<file path="src/rtl/iod_dly_tap_ctrl_if.sv">
// iod_dly_tap_ctrl_if: request/status and IOD delay-line signals of one tap-controller lane
interface iod_dly_tap_ctrl_if #(parameter int TAP_W = 8);
  logic             TAP_REQ;
  logic [TAP_W-1:0] TAP_TARGET;
  logic             LOAD_REQ;
  logic             DELAY_LINE_OUT_OF_RANGE;
  logic             DELAY_LINE_MOVE;
  logic             DELAY_LINE_DIRECTION;
  logic             DELAY_LINE_LOAD;
  logic [TAP_W-1:0] TAP_CUR;
  logic             BUSY;
  logic             DONE;
  logic             ERR_RANGE;
  logic             ERR_OOR;
  modport master (
    output TAP_REQ, TAP_TARGET, LOAD_REQ, DELAY_LINE_OUT_OF_RANGE,
    input  DELAY_LINE_MOVE, DELAY_LINE_DIRECTION, DELAY_LINE_LOAD, TAP_CUR, BUSY, DONE, ERR_RANGE, ERR_OOR
  );
  modport slave (
    input  TAP_REQ, TAP_TARGET, LOAD_REQ, DELAY_LINE_OUT_OF_RANGE,
    output DELAY_LINE_MOVE, DELAY_LINE_DIRECTION, DELAY_LINE_LOAD, TAP_CUR, BUSY, DONE, ERR_RANGE, ERR_OOR
  );
endinterface

</file>
<file path="src/rtl/iod_dly_tap_ctrl.sv">
// iod_dly_tap_ctrl: turns absolute tap requests into paced single-step IOD delay-line moves
module iod_dly_tap_ctrl #(
  parameter int TAP_W      = 8,
  parameter int INIT_TAP   = 1,
  parameter int MAX_TAP    = 127,
  parameter int SETTLE_CYC = 4
) (
  input logic FAB_CLK,
  input logic ARST,
  iod_dly_tap_ctrl_if.slave bus
);
  localparam int CW = $clog2(SETTLE_CYC + 1);
  typedef enum logic [2:0] {S_IDLE, S_LDP, S_DIR, S_MOVE, S_SETTLE, S_DONE} state_t;
  state_t state_q, state_d;
  logic [TAP_W-1:0] tap_q, tap_d, tgt_q, tgt_d;
  logic [CW-1:0] cnt_q, cnt_d;
  logic dir_q, dir_d, ld_q, ld_d, erng_q, erng_d, eoor_q, eoor_d;
  always_ff @(posedge FAB_CLK or posedge ARST)
    if (ARST) begin
      state_q <= S_IDLE;
      tap_q   <= TAP_W'(INIT_TAP);
      tgt_q   <= '0;
      cnt_q   <= '0;
      dir_q   <= 1'b0;
      ld_q    <= 1'b0;
      erng_q  <= 1'b0;
      eoor_q  <= 1'b0;
    end else begin
      state_q <= state_d;
      tap_q   <= tap_d;
      tgt_q   <= tgt_d;
      cnt_q   <= cnt_d;
      dir_q   <= dir_d;
      ld_q    <= ld_d;
      erng_q  <= erng_d;
      eoor_q  <= eoor_d;
    end
  always_comb begin
    state_d = state_q;
    tap_d   = tap_q;
    tgt_d   = tgt_q;
    cnt_d   = cnt_q;
    dir_d   = dir_q;
    ld_d    = ld_q;
    erng_d  = erng_q;
    eoor_d  = eoor_q;
    case (state_q)
      S_IDLE, S_DONE: begin
        state_d = S_IDLE;
        if (bus.LOAD_REQ || bus.TAP_REQ) begin
          erng_d = 1'b0;
          eoor_d = 1'b0;
          ld_d   = bus.LOAD_REQ;
          if (bus.LOAD_REQ) state_d = S_LDP;
          else if (bus.TAP_TARGET > TAP_W'(MAX_TAP)) begin
            erng_d  = 1'b1;
            state_d = S_DONE;
          end else if (bus.TAP_TARGET == tap_q) state_d = S_DONE;
          else begin
            tgt_d   = bus.TAP_TARGET;
            dir_d   = bus.TAP_TARGET > tap_q;
            state_d = S_DIR;
          end
        end
      end
      S_LDP: begin
        tap_d   = TAP_W'(INIT_TAP);
        cnt_d   = CW'(SETTLE_CYC - 1);
        state_d = S_SETTLE;
      end
      S_DIR: state_d = S_MOVE;
      S_MOVE: begin
        tap_d   = dir_q ? tap_q + 1'b1 : tap_q - 1'b1;
        cnt_d   = CW'(SETTLE_CYC - 1);
        state_d = S_SETTLE;
      end
      S_SETTLE:
        // out-of-range only matters on the last settle cycle, and never after a load
        if (cnt_q != '0) cnt_d = cnt_q - 1'b1;
        else if (ld_q) state_d = S_DONE;
        else if (bus.DELAY_LINE_OUT_OF_RANGE) begin
          eoor_d  = 1'b1;
          state_d = S_DONE;
        end else state_d = tap_q == tgt_q ? S_DONE : S_MOVE;
      default: state_d = S_IDLE;
    endcase
  end
  assign bus.DELAY_LINE_MOVE      = state_q == S_MOVE;
  assign bus.DELAY_LINE_LOAD      = state_q == S_LDP;
  assign bus.DELAY_LINE_DIRECTION = dir_q;
  assign bus.TAP_CUR              = tap_q;
  assign bus.BUSY                 = state_q inside {S_LDP, S_DIR, S_MOVE, S_SETTLE};
  assign bus.DONE                 = state_q == S_DONE;
  assign bus.ERR_RANGE            = erng_q;
  assign bus.ERR_OOR              = eoor_q;
endmodule

</file>
<file path="src/flat_wrapper.sv">
// flat-port wrapper written by rule: the top's interface ports become plain ports
module iod_dly_tap_ctrl_flat 
#(
  parameter int TAP_W      = 8,
  parameter int INIT_TAP   = 1,
  parameter int MAX_TAP    = 127,
  parameter int SETTLE_CYC = 4
)
  (FAB_CLK, ARST, bus_TAP_REQ, bus_TAP_TARGET, bus_LOAD_REQ, bus_DELAY_LINE_OUT_OF_RANGE, bus_DELAY_LINE_MOVE, bus_DELAY_LINE_DIRECTION, bus_DELAY_LINE_LOAD, bus_TAP_CUR, bus_BUSY, bus_DONE, bus_ERR_RANGE, bus_ERR_OOR);
  iod_dly_tap_ctrl_if #(.TAP_W(TAP_W)) bus_i ();
  input logic FAB_CLK;
  input logic ARST;
  input wire logic [$bits(bus_i.TAP_REQ)-1:0] bus_TAP_REQ;
  input wire logic [$bits(bus_i.TAP_TARGET)-1:0] bus_TAP_TARGET;
  input wire logic [$bits(bus_i.LOAD_REQ)-1:0] bus_LOAD_REQ;
  input wire logic [$bits(bus_i.DELAY_LINE_OUT_OF_RANGE)-1:0] bus_DELAY_LINE_OUT_OF_RANGE;
  output wire logic [$bits(bus_i.DELAY_LINE_MOVE)-1:0] bus_DELAY_LINE_MOVE;
  output wire logic [$bits(bus_i.DELAY_LINE_DIRECTION)-1:0] bus_DELAY_LINE_DIRECTION;
  output wire logic [$bits(bus_i.DELAY_LINE_LOAD)-1:0] bus_DELAY_LINE_LOAD;
  output wire logic [$bits(bus_i.TAP_CUR)-1:0] bus_TAP_CUR;
  output wire logic [$bits(bus_i.BUSY)-1:0] bus_BUSY;
  output wire logic [$bits(bus_i.DONE)-1:0] bus_DONE;
  output wire logic [$bits(bus_i.ERR_RANGE)-1:0] bus_ERR_RANGE;
  output wire logic [$bits(bus_i.ERR_OOR)-1:0] bus_ERR_OOR;
  assign bus_i.TAP_REQ = bus_TAP_REQ;
  assign bus_i.TAP_TARGET = bus_TAP_TARGET;
  assign bus_i.LOAD_REQ = bus_LOAD_REQ;
  assign bus_i.DELAY_LINE_OUT_OF_RANGE = bus_DELAY_LINE_OUT_OF_RANGE;
  assign bus_DELAY_LINE_MOVE = bus_i.DELAY_LINE_MOVE;
  assign bus_DELAY_LINE_DIRECTION = bus_i.DELAY_LINE_DIRECTION;
  assign bus_DELAY_LINE_LOAD = bus_i.DELAY_LINE_LOAD;
  assign bus_TAP_CUR = bus_i.TAP_CUR;
  assign bus_BUSY = bus_i.BUSY;
  assign bus_DONE = bus_i.DONE;
  assign bus_ERR_RANGE = bus_i.ERR_RANGE;
  assign bus_ERR_OOR = bus_i.ERR_OOR;
  iod_dly_tap_ctrl #(.TAP_W(TAP_W), .INIT_TAP(INIT_TAP), .MAX_TAP(MAX_TAP), .SETTLE_CYC(SETTLE_CYC)) u_core (.FAB_CLK(FAB_CLK), .ARST(ARST), .bus(bus_i));
endmodule
</file>
<file path="config.mk">
export PLATFORM = ihp-sg13g2
export DESIGN_NAME = iod_dly_tap_ctrl_flat
export DESIGN_NICKNAME = d
export VERILOG_FILES = /design/src/rtl/iod_dly_tap_ctrl_if.sv /design/src/rtl/iod_dly_tap_ctrl.sv /design/src/flat_wrapper.sv
export SDC_FILE = /design/constraint.sdc
export NUM_CORES = 1
export LEC_CHECK = 0
export ABC_AREA = 1
export BUFFER_PORTS_ARGS = -buffer_cell sg13g2_buf_4
export CORE_MARGIN = 24
export CORE_UTILIZATION = 54
export CTS_CLUSTER_DIAMETER = 80
export CTS_CLUSTER_SIZE = 4
export DETAILED_ROUTE_END_ITERATION = 8
export GPL_ROUTABILITY_DRIVEN = 0
export HOLD_SLACK_MARGIN = 0.1
export PLACE_DENSITY = 0.78
export SLEW_MARGIN = 10
export SYNTH_ARGS = -nofsm -noshare
export SYNTH_HDL_FRONTEND = slang
export SYNTH_SLANG_ARGS = --single-unit
</file>
<file path="constraint.sdc">
create_clock -name FAB_CLK -period 1.6 [get_ports FAB_CLK]
set_input_delay 0.08 -clock FAB_CLK [delete_from_list [all_inputs] [get_ports FAB_CLK]]
set_output_delay 0.08 -clock FAB_CLK [all_outputs]
set_load 0.005 [all_outputs]
</file>
==> results.py, run 1 <==
metrics = {
    "outcome": {
        "status": "completed",
    },
    "floorplan": {
        "dieArea_um2": 14900,
        "start_util": 0.590,
        "coreArea_um2": 5000,
        "num_io_pins": 28,
        "num_rows": 18,
        "fp.dieH_um": 122,
        "taps": 0,
        "die_w_um": 122,
    },
    "synth": {
        "synthesis.instances": 214,
        "ys_seq_area_frac": 0.432,
        "synthDistinctLibCells": 28,
        "syn-cell-area_um2": 2950,
        "synth_ff_type": "dfrbpq_1",
        "ys_ff_latch": 26,
        "ys.warnings.count": 1,
        "synth_fp_nets": 227,
        "avgSynthCellArea_um2": 13.8,
    },
    "worst_setup_path": {
        "cp.arrival_ns": 1.48,
        "reg2regPathDepth": 8,
        "cp_top_family": "buffers and inverters",
        "crit_path_frequent_cell": "nor2_1",
        "path_cells": "dlygate4sd3_1 > buf_4 > inv_1 > nor2_1 > nor4_1 > nand3_1 > o21ai_1 > nor2b_2 > buf_1 > nor2_1 > a21oi_1",
        "slowest_delay_ns": 0.36,
        "crit_cells": 11,
        "path_buf_inv": 4,
        "cpMaxStageDelayCell": "dlygate4sd3_1",
        "crit_required_ns": 1.68,
        "cp_max_fo": 8,
        "crit_path_start_kind": "input port",
        "end_kind": "register",
        "worstSetupPathType": "in -> reg",
    },
    "final_layout": {
        "drive_gt1_frac": 0.165,
        "fillCellCount": 260,
        "fin_nets": 274,
        "seq_area_um2": 1270,
        "final-instance-count-excl-fill": 261,
        "multiInputGateArea_um2": 1370,
        "area.growth.synth_to_final_pct": 19.4,
        "final_cell_mix": "inv_1 (34), nor2_1 (34), buf_4 (32), dfrbpq_1 (26), nand2_1 (21)",
        "diodes": 0,
    },
    "detailed_routing": {
        "avgViaCountPerCell": 5.62,
        "drt-total-wl_um": 5540,
        "firstDrtPassIters": 4,
        "drtIter0Drc": 66,
        "drc": 0,
        "wl_per_cell_um": 21.2,
        "vias": 1468,
        "wl_metal3_um": 2620,
        "wl_metal4_um": 166,
        "ant_nets": 0,
        "route.layer.metal2.wl_um": 2750,
    },
    "timing": {
        "slew_headroom": 0.906,
        "hold_viol": 0,
        "drv_fanout": 0,
        "period_needed_ns": 1.40,
        "tns_ns": 0,
        "skew_ns": 0.00747,
        "setup-violations-final": 0,
        "drv_slew": 0,
        "rsz0062_at_grt": "no",
        "max_freq_mhz": 713,
        "finalCritPeriodShare": 0.876,
        "tightestPinTransition_ns": 0.235,
    },
    "power_and_ir_drop": {
        "power_density_nw_per_um2": 817,
        "vdd_drop_max_uv": 5370,
        "intPower_w": 0.00193,
        "clock_power_share": 0.090,
        "power_frac_seq": 0.498,
        "p_switching_w": 0.000949,
        "leakagePower_nw": 110,
        "switching_share": 0.330,
        "combPwrFrac": 0.413,
    },
    "clock_tree": {
        "cts.sinks": 26,
        "cts_root_buf": "buf_4",
        "clk_pin_slew_ns": 0.05,
        "h-tree-depth": 2,
        "clk_latency_ns": 0.20,
        "cts_tree": "done",
        "cts_resized": 0,
        "cts_inserted_buffers": 5,
        "cts_buffer_depth": 2,
    },
    "placement": {
        "port_buffers": 27,
        "dp_hpwl_um": 4520,
        "dp.cells": 246,
    },
    "worst_hold_path": {
        "hold_depth": 3,
        "min_path_type": "in -> reg",
    },
    "global_routing": {
        "grtUsageTotal": 0.0554,
        "grt_pass1_vias": 1495,
        "antenna_found_initial": 0,
        "grt_first_pass_wirelength_um": 9050,
        "grt_overflow": 0,
        "grt_start_max_net_pins": 9,
    },
    "job": {
        "maxCapViolations": 0,
    },
}
## flip-flops by register name, summed over array words and instances (netlist names)
| name | flops |
|---|---|
| u_core.bus.TAP_CUR | 8 |
| u_core.bus.DELAY_LINE_DIRECTION | 1 |
| u_core.state_q | 3 |
| u_core.bus.ERR_RANGE | 1 |
| u_core.tgt_q | 8 |
| u_core.cnt_q | 3 |
| u_core.ld_q | 1 |
| u_core.bus.ERR_OOR | 1 |
## final cells by class
class | count | share of cell area
repair buffers | 43 | 0.165
flip-flops and latches | 26 | 0.362
clock buffers | 5 | 0.0206
inverters | 36 | 0.0598
clock inverters | 2 | 0.00309
multi-input cells | 149 | 0.390
## worst register-to-register path, delay by kind of cell (launching register included)
kind,cells,stage delay (ns)
flops,1,0.27
compound gates,2,0.27
buf+inv,1,0.15
simple gates,5,0.54
## cell usage after synthesis (5+ instances only)
cell type / number / area (µm²)
xnor2_1: 10 / 145
nor3_1: 9 / 81.6
o21ai_1: 19 / 172
dfrbpq_1: 26 / 1270
inv_1: 32 / 174
nand2_1: 21 / 152
nor2b_1: 5 / 45.4
nor2_1: 34 / 247
a21oi_1: 18 / 163
nand3_1: 10 / 90.7
## stage by stage
step	hold WS, ns	power, W	instance area (µm²)	setup WS [ns]	utilization
finish	0.121	0.00288	3520	0.198	0.705
global route	0.128	0.00310	3520	0.0942	0.705
CTS	0.118	0.00289	3520	0.242	0.705
detailed placement	0.251	0.00262	3310	0.282	0.662
global placement	0.255	0.00260	3310	0.302	0.662
floorplan	0.173	0.00224	2950	0.489	-
## final timing paths
path	startpoint	end	slack, ns
min in group asynchronous	ARST	u_core.cnt_q[1]$_DFFE_PP0P_	0.25
min reg2reg	u_core.tgt_q[7]$_DFFE_PP0P_	u_core.tgt_q[7]$_DFFE_PP0P_	0.30
max reg2reg	u_core.bus.TAP_CUR[4]$_DFFE_PP0P_	u_core.state_q[1]$_DFFE_PP0P_	0.25
max	bus_TAP_TARGET[4]	u_core.state_q[1]$_DFFE_PP0P_	0.20
max in group asynchronous	ARST	u_core.tgt_q[0]$_DFFE_PP0P_	1.07
min	bus_LOAD_REQ	u_core.ld_q$_DFFE_PP0P_	0.12
## power by group through the flow
| stage | Clock (W) | Sequential, W | Combinational, W |
|---|---|---|---|
| global placement | 0 | 0.00144 | 0.00116 |
| detailed placement | 0 | 0.00145 | 0.00117 |
| finish | 0.000258 | 0.00143 | 0.00119 |
| floorplan | 0 | 0.00139 | 0.000847 |
| CTS | 0.000263 | 0.00144 | 0.00119 |
| global route | 0.000283 | 0.00147 | 0.00135 |
## cell families after synthesis
logic type | synth area share
AND/OR/NAND/NOR | 0.276
AO/OA/AOI/OAI | 0.131
buffers and inverters | 0.103
flip-flops | 0.432
XOR/XNOR | 0.0590
## what timing repair did
item	4_1_cts	5_1_grt
endpoints found under the hold margin	8	0
setup endpoints to repair	0	0
hold buffers	8	0
setup buffers	0	0
## routing by layer
| layer | track usage | vias up | share of wire |
|---|---|---|---|
| Metal2 | 0.137 | 632 | 0.50 |
| Metal5 | 0 | - | 0 |
| Metal3 | 0.0899 | 30 | 0.47 |
| Metal1 | - | 806 | - |
| Metal4 | 0 | 0 | 0.030 |
Power figures use the tool's default switching activity.
==> run 2: changes to the inputs <==
--- a/config.mk
+++ b/config.mk
@@ -7,14 +7,16 @@
 export LEC_CHECK = 0
 export ABC_AREA = 1
 export BUFFER_PORTS_ARGS = -buffer_cell sg13g2_buf_4
+export CELL_PAD_IN_SITES_DETAIL_PLACEMENT = 0
+export CELL_PAD_IN_SITES_GLOBAL_PLACEMENT = 1
 export CORE_MARGIN = 24
-export CORE_UTILIZATION = 54
+export CORE_UTILIZATION = 44
 export CTS_CLUSTER_DIAMETER = 80
 export CTS_CLUSTER_SIZE = 4
 export DETAILED_ROUTE_END_ITERATION = 8
 export GPL_ROUTABILITY_DRIVEN = 0
 export HOLD_SLACK_MARGIN = 0.1
-export PLACE_DENSITY = 0.78
+export PLACE_DENSITY_LB_ADDON = 0.1
 export SLEW_MARGIN = 10
 export SYNTH_ARGS = -nofsm -noshare
 export SYNTH_HDL_FRONTEND = slang
==> results.py, run 2 (same netlist as run 1, synthesis figures left out) <==
metrics = {
    "global_routing": {
        "metal3_usage": 0.0811,
        "grt_pass1_vias": 1577,
        "grt_start_max_net_pins": 9,
        "antenna_found_initial": 0,
        "top_usage_layer": "Metal2",
        "grt_overflow": 0,
        "grt_first_pass_wirelength_um": 10100,
        "metal4_usage": 0.00293,
        "grtUsageTotal": 0.0524,
        "use_metal2": 0.132,
    },
    "floorplan": {
        "num_rows": 21,
        "taps": 0,
        "coreArea_um2": 6480,
        "die_w_um": 130,
        "start_util": 0.455,
        "dieArea_um2": 16900,
        "num_io_pins": 28,
        "fp.dieH_um": 130,
    },
    "clock_tree": {
        "cts.sinks": 26,
        "clk_latency_ns": 0.20,
        "clk_pin_slew_ns": 0.04,
        "cts_inserted_buffers": 5,
        "cts_buffer_depth": 2,
        "h-tree-depth": 2,
        "cts_tree": "done",
        "cts_resized": 0,
        "cts_root_buf": "buf_4",
    },
    "final_layout": {
        "fin_util": 0.549,
        "fillCellCount": 404,
        "drive_gt1_frac": 0.167,
        "diodes": 0,
        "fin_nets": 277,
        "area.growth.synth_to_final_pct": 20.5,
        "final_cell_mix": "inv_1 (34), nor2_1 (34), buf_4 (32), dfrbpq_1 (26), nand2_1 (21)",
        "finish.instance_area_um2": 3550,
    },
    "timing": {
        "finalCritPeriodShare": 0.870,
        "drv_fanout": 0,
        "drv_slew": 0,
        "tns_ns": 0,
        "hold_viol": 0,
        "tightestPinTransition_ns": 0.232,
        "period_needed_ns": 1.39,
        "rsz0062_at_grt": "no",
        "skew_ns": 0.00498,
        "setup-violations-final": 0,
        "slew_headroom": 0.907,
        "max_freq_mhz": 718,
        "finalWorstSetupSlack_ns": 0.207,
    },
    "detailed_routing": {
        "firstDrtPassIters": 4,
        "drtIter0Drc": 117,
        "wl_per_cell_um": 23.7,
        "drt-total-wl_um": 6250,
        "ant_nets": 0,
        "vias": 1533,
        "avgViaCountPerCell": 5.81,
        "drc": 0,
    },
    "worst_setup_path": {
        "regToRegSetupSlack_ns": 0.22,
        "cp_max_fo": 7,
        "cp.arrival_ns": 1.45,
        "worstSetupPathType": "in -> reg",
        "end_kind": "register",
        "crit_path_start_kind": "input port",
        "crit_required_ns": 1.66,
    },
    "power_and_ir_drop": {
        "power_density_nw_per_um2": 821,
        "finalPower_w": 0.00292,
        "leakagePower_nw": 196,
        "vdd_drop_max_uv": 8910,
    },
    "placement": {
        "post-place-ws_ns": 0.279,
        "dp_hpwl_um": 5030,
        "postPlaceCellArea_um2": 3320,
        "port_buffers": 27,
    },
    "job": {
        "maxCapViolations": 0,
    },
    "outcome": {
        "status": "completed",
    },
    "worst_hold_path": {
        "min_path_type": "in -> reg",
    },
}
-- run 2: changes by cell type in the layout (fill, tap and decap cells not counted) --
| cell | delta |
|---|---|
| dlygate4sd3_1 | +1 |
| buf_2 | +1 |
| buf_1 | +1 |
-- run 2: critical path, stage by stage --
cell and delay [ns]:
dlygate4sd3_1 0.36, buf_4 0.08, inv_1 0.04, nor2_1 0.05, nor4_1 0.17, nand3_1 0.11
o21ai_1 0.19, nor2b_2 0.10, buf_1 0.15, o21ai_1 0.11
-- run 2: layout make-up --
class                      count  area (µm²)  area share
multi-input combinational    149        1370       0.386
sequential                    26        1270       0.358
timing repair buffer          46         613       0.173
inverter                      36         210      0.0592
clock buffer                   5        72.6      0.0204
clock inverter                 2        10.9     0.00306
-- run 2: what timing repair did --
item | in CTS | in global routing
hold buffers | 9 | 0
endpoints found under the hold margin | 9 | 0
setup buffers | 0 | 0
-- run 2: metal layers --
layer	wire length (µm)	vias to the layer above
Metal2	3330	693
Metal3	2750	31
Metal1	-	809
Metal5	0	-
Metal4	169	0
-- run 2: final timing paths --
check / startpoint / to / depth (start not counted)
worst max-delay path: bus_TAP_TARGET[4] / u_core.tgt_q[6]$_DFFE_PP0P_ / 10
worst min-delay path: bus_DELAY_LINE_OUT_OF_RANGE / u_core.bus.ERR_OOR$_DFFE_PP0P_ / 4
worst max register to register: u_core.bus.TAP_CUR[4]$_DFFE_PP0P_ / u_core.tgt_q[6]$_DFFE_PP0P_ / 7
worst min register to register: u_core.cnt_q[2]$_DFFE_PP0P_ / u_core.cnt_q[2]$_DFFE_PP0P_ / 2
max in group asynchronous: ARST / u_core.tgt_q[4]$_DFFE_PP0P_ / 4
min in group asynchronous: ARST / u_core.state_q[2]$_DFFE_PP0P_ / 2
-- run 2: report_power, final --
part           switching, W  total, W  internal [W]
clock network      0.000146  0.000266      0.000120
registers          0.000186   0.00144       0.00125
logic              0.000651   0.00121      0.000564
total              0.000983   0.00292       0.00193
-- run 2: metrics by stage --
| stage | std cells | hold slack [ns] |
|---|---|---|
| 6_report | 264 | 0.162 |
| 4_1_cts | 264 | 0.154 |
| 3_3_place_gp | 248 | 0.252 |
| 5_1_grt | 264 | 0.171 |
| 2_1_floorplan | 214 | 0.173 |
| 3_5_place_dp | 248 | 0.259 |
==> run 3: changes to the inputs <==
--- a/config.mk
+++ b/config.mk
@@ -5,12 +5,11 @@
 export SDC_FILE = /design/constraint.sdc
 export NUM_CORES = 1
 export LEC_CHECK = 0
-export ABC_AREA = 1
 export BUFFER_PORTS_ARGS = -buffer_cell sg13g2_buf_4
 export CELL_PAD_IN_SITES_DETAIL_PLACEMENT = 0
 export CELL_PAD_IN_SITES_GLOBAL_PLACEMENT = 1
 export CORE_MARGIN = 24
-export CORE_UTILIZATION = 44
+export CORE_UTILIZATION = 45
 export CTS_CLUSTER_DIAMETER = 80
 export CTS_CLUSTER_SIZE = 4
 export DETAILED_ROUTE_END_ITERATION = 8
@@ -21,3 +20,4 @@
 export SYNTH_ARGS = -nofsm -noshare
 export SYNTH_HDL_FRONTEND = slang
 export SYNTH_SLANG_ARGS = --single-unit
+export TNS_END_PERCENT = 100
==> results.py, run 3 <==
metrics = {
    "outcome": {
        "status": "completed",
    },
    "global_routing": {
        "grtUsageTotal": 0.0462,
        "grt_start_max_net_pins": 9,
        "antenna_found_initial": 0,
        "grt_first_pass_wirelength_um": 9040,
        "grt_overflow": 0,
        "grt_pass1_vias": 1464,
    },
    "power_and_ir_drop": {
        "leakagePower_nw": 183,
        "vdd_drop_max_uv": 3730,
        "power_density_nw_per_um2": 710,
        "finalPower_w": 0.00253,
    },
    "placement": {
        "port_buffers": 27,
        "post-place-ws_ns": 0.257,
        "dp_hpwl_um": 4380,
        "dp.cells": 215,
    },
    "synth": {
        "ys_seq_area_frac": 0.423,
        "synth.most_common_cell": "dfrbpq_1",
        "synthesis.instances": 184,
        "synthDistinctLibCells": 30,
        "netlist_top_cells_count": "dfrbpq_1 (26), nor2_1 (19), mux2_1 (15)",
        "ys_ff_latch": 26,
        "avgSynthCellArea_um2": 16.3,
        "synth.top_cell.area_share": 0.423,
        "syn-cell-area_um2": 3010,
        "ys.warnings.count": 1,
        "synth_ff_type": "dfrbpq_1",
        "synth_top_area_cell": "dfrbpq_1",
        "ys_top_cells_by_area": "dfrbpq_1 (42%), mux2_1 (9.0%), nor2_1 (4.6%)",
        "synth_fp_nets": 197,
    },
    "final_layout": {
        "layout_commonest_cell": "buf_4",
        "fin_util": 0.578,
        "area.growth.synth_to_final_pct": 18.5,
        "drive_gt1_frac": 0.160,
        "final-instance-count-excl-fill": 231,
        "fillCellCount": 348,
        "final_cell_mix": "buf_4 (32), dfrbpq_1 (26), nor2_1 (19), inv_1 (16), mux2_1 (15)",
        "fin_nets": 244,
        "diodes": 0,
    },
    "timing": {
        "finalWorstSetupSlack_ns": 0.170,
        "setup-violations-final": 0,
        "hold_viol": 0,
        "drv_slew": 0,
        "skew_ns": 0.00358,
        "drv_fanout": 0,
        "tns_ns": 0,
        "period_needed_ns": 1.43,
        "slew_headroom": 0.821,
        "rsz0062_at_grt": "no",
        "finalCritPeriodShare": 0.893,
        "tightestPinTransition_ns": 0.450,
        "max_freq_mhz": 699,
    },
    "clock_tree": {
        "h-tree-depth": 2,
        "postCtsSetupBuffers": 0,
        "cts_resized": 0,
        "cts_inserted_buffers": 5,
        "cts_tree": "done",
        "clk_latency_ns": 0.20,
        "cts_buffer_depth": 2,
        "cts.sinks": 26,
        "cts_root_buf": "buf_4",
        "clk_pin_slew_ns": 0.04,
        "hold_buffers": 9,
    },
    "detailed_routing": {
        "drtIter0Drc": 43,
        "avgViaCountPerCell": 5.91,
        "drc": 0,
        "firstDrtPassIters": 4,
        "drt-total-wl_um": 5450,
        "vias": 1366,
        "ant_nets": 0,
        "wl_per_cell_um": 23.6,
    },
    "worst_hold_path": {
        "min_path_type": "in -> reg",
    },
    "floorplan": {
        "taps": 0,
        "start_util": 0.488,
        "dieArea_um2": 16800,
        "num_io_pins": 28,
        "coreArea_um2": 6170,
        "num_rows": 20,
        "die_w_um": 130,
        "fp.dieH_um": 130,
    },
    "job": {
        "maxCapViolations": 0,
    },
    "worst_setup_path": {
        "worstSetupPathType": "in -> reg",
        "cp_max_fo": 8,
        "crit_path_start_kind": "input port",
        "cp.arrival_ns": 1.51,
        "crit_required_ns": 1.68,
        "end_kind": "register",
    },
}
[run 3: cell families (layout without fill, tap and decap cells)]
logic type      count (synthesis)  after routing  share of synthesized area
flops                          26             26                      0.423
simple gates                   76             76                      0.230
mux                            16             16                     0.0971
compound gates                 27             27                     0.0952
xor+xnor                       15             15                     0.0724
buf+inv                        24             71                     0.0814
[run 3: where the power goes]
group | switching, W | internal (W)
clock network | 0.000137 | 0.000119
registers | 0.000153 | 0.00120
logic | 0.000416 | 0.000507
total | 0.000705 | 0.00182
[run 3: stage by stage]
stage / area, µm² / hold slack (ns)
final: 3560 / 0.144
after global routing: 3560 / 0.146
after CTS: 3560 / 0.139
after detailed placement: 3330 / 0.262
after global placement: 3330 / 0.258
after floorplan: 3010 / 0.176
[run 3: path summary, 6_finish.rpt]
path	start	to	slack [ns]	cells past startpoint
max	bus_TAP_TARGET[3]	u_core.tgt_q[4]$_DFFE_PP0P_	0.17	8
min	bus_TAP_REQ	u_core.bus.ERR_RANGE$_DFFE_PP0P_	0.14	5
max reg2reg	u_core.bus.TAP_CUR[6]$_DFFE_PP0P_	u_core.tgt_q[4]$_DFFE_PP0P_	0.21	6
min reg2reg	u_core.cnt_q[2]$_DFFE_PP0P_	u_core.cnt_q[2]$_DFFE_PP0P_	0.28	2
max in group asynchronous	ARST	u_core.bus.ERR_OOR$_DFFE_PP0P_	1.09	3
min in group asynchronous	ARST	u_core.bus.TAP_CUR[7]$_DFFE_PP0P_	0.19	2
[run 3: metal layers]
| layer | up-vias | global-route usage | wire [µm] |
|---|---|---|---|
| Metal5 | - | 0 | 22 |
| Metal4 | 3 | 0 | 75 |
| Metal3 | 24 | 0.0777 | 2530 |
| Metal2 | 606 | 0.111 | 2830 |
| Metal1 | 733 | - | - |
[run 3: critical path, cell delays in order]
cell,delay [ns]
dlygate4sd3_1,0.36
buf_4,0.09
xor2_1,0.10
nor3_2,0.13
nand4_1,0.20
nand3b_1,0.12
buf_1,0.21
mux2_1,0.21
[run 3: cell type report]
class	count	area, µm²	area share
multi-input combinational	134	1490	0.418
sequential	26	1270	0.357
timing repair buffer	49	633	0.178
inverter	15	83.5	0.0234
clock buffer	5	72.6	0.0204
clock inverter	2	10.9	0.00305
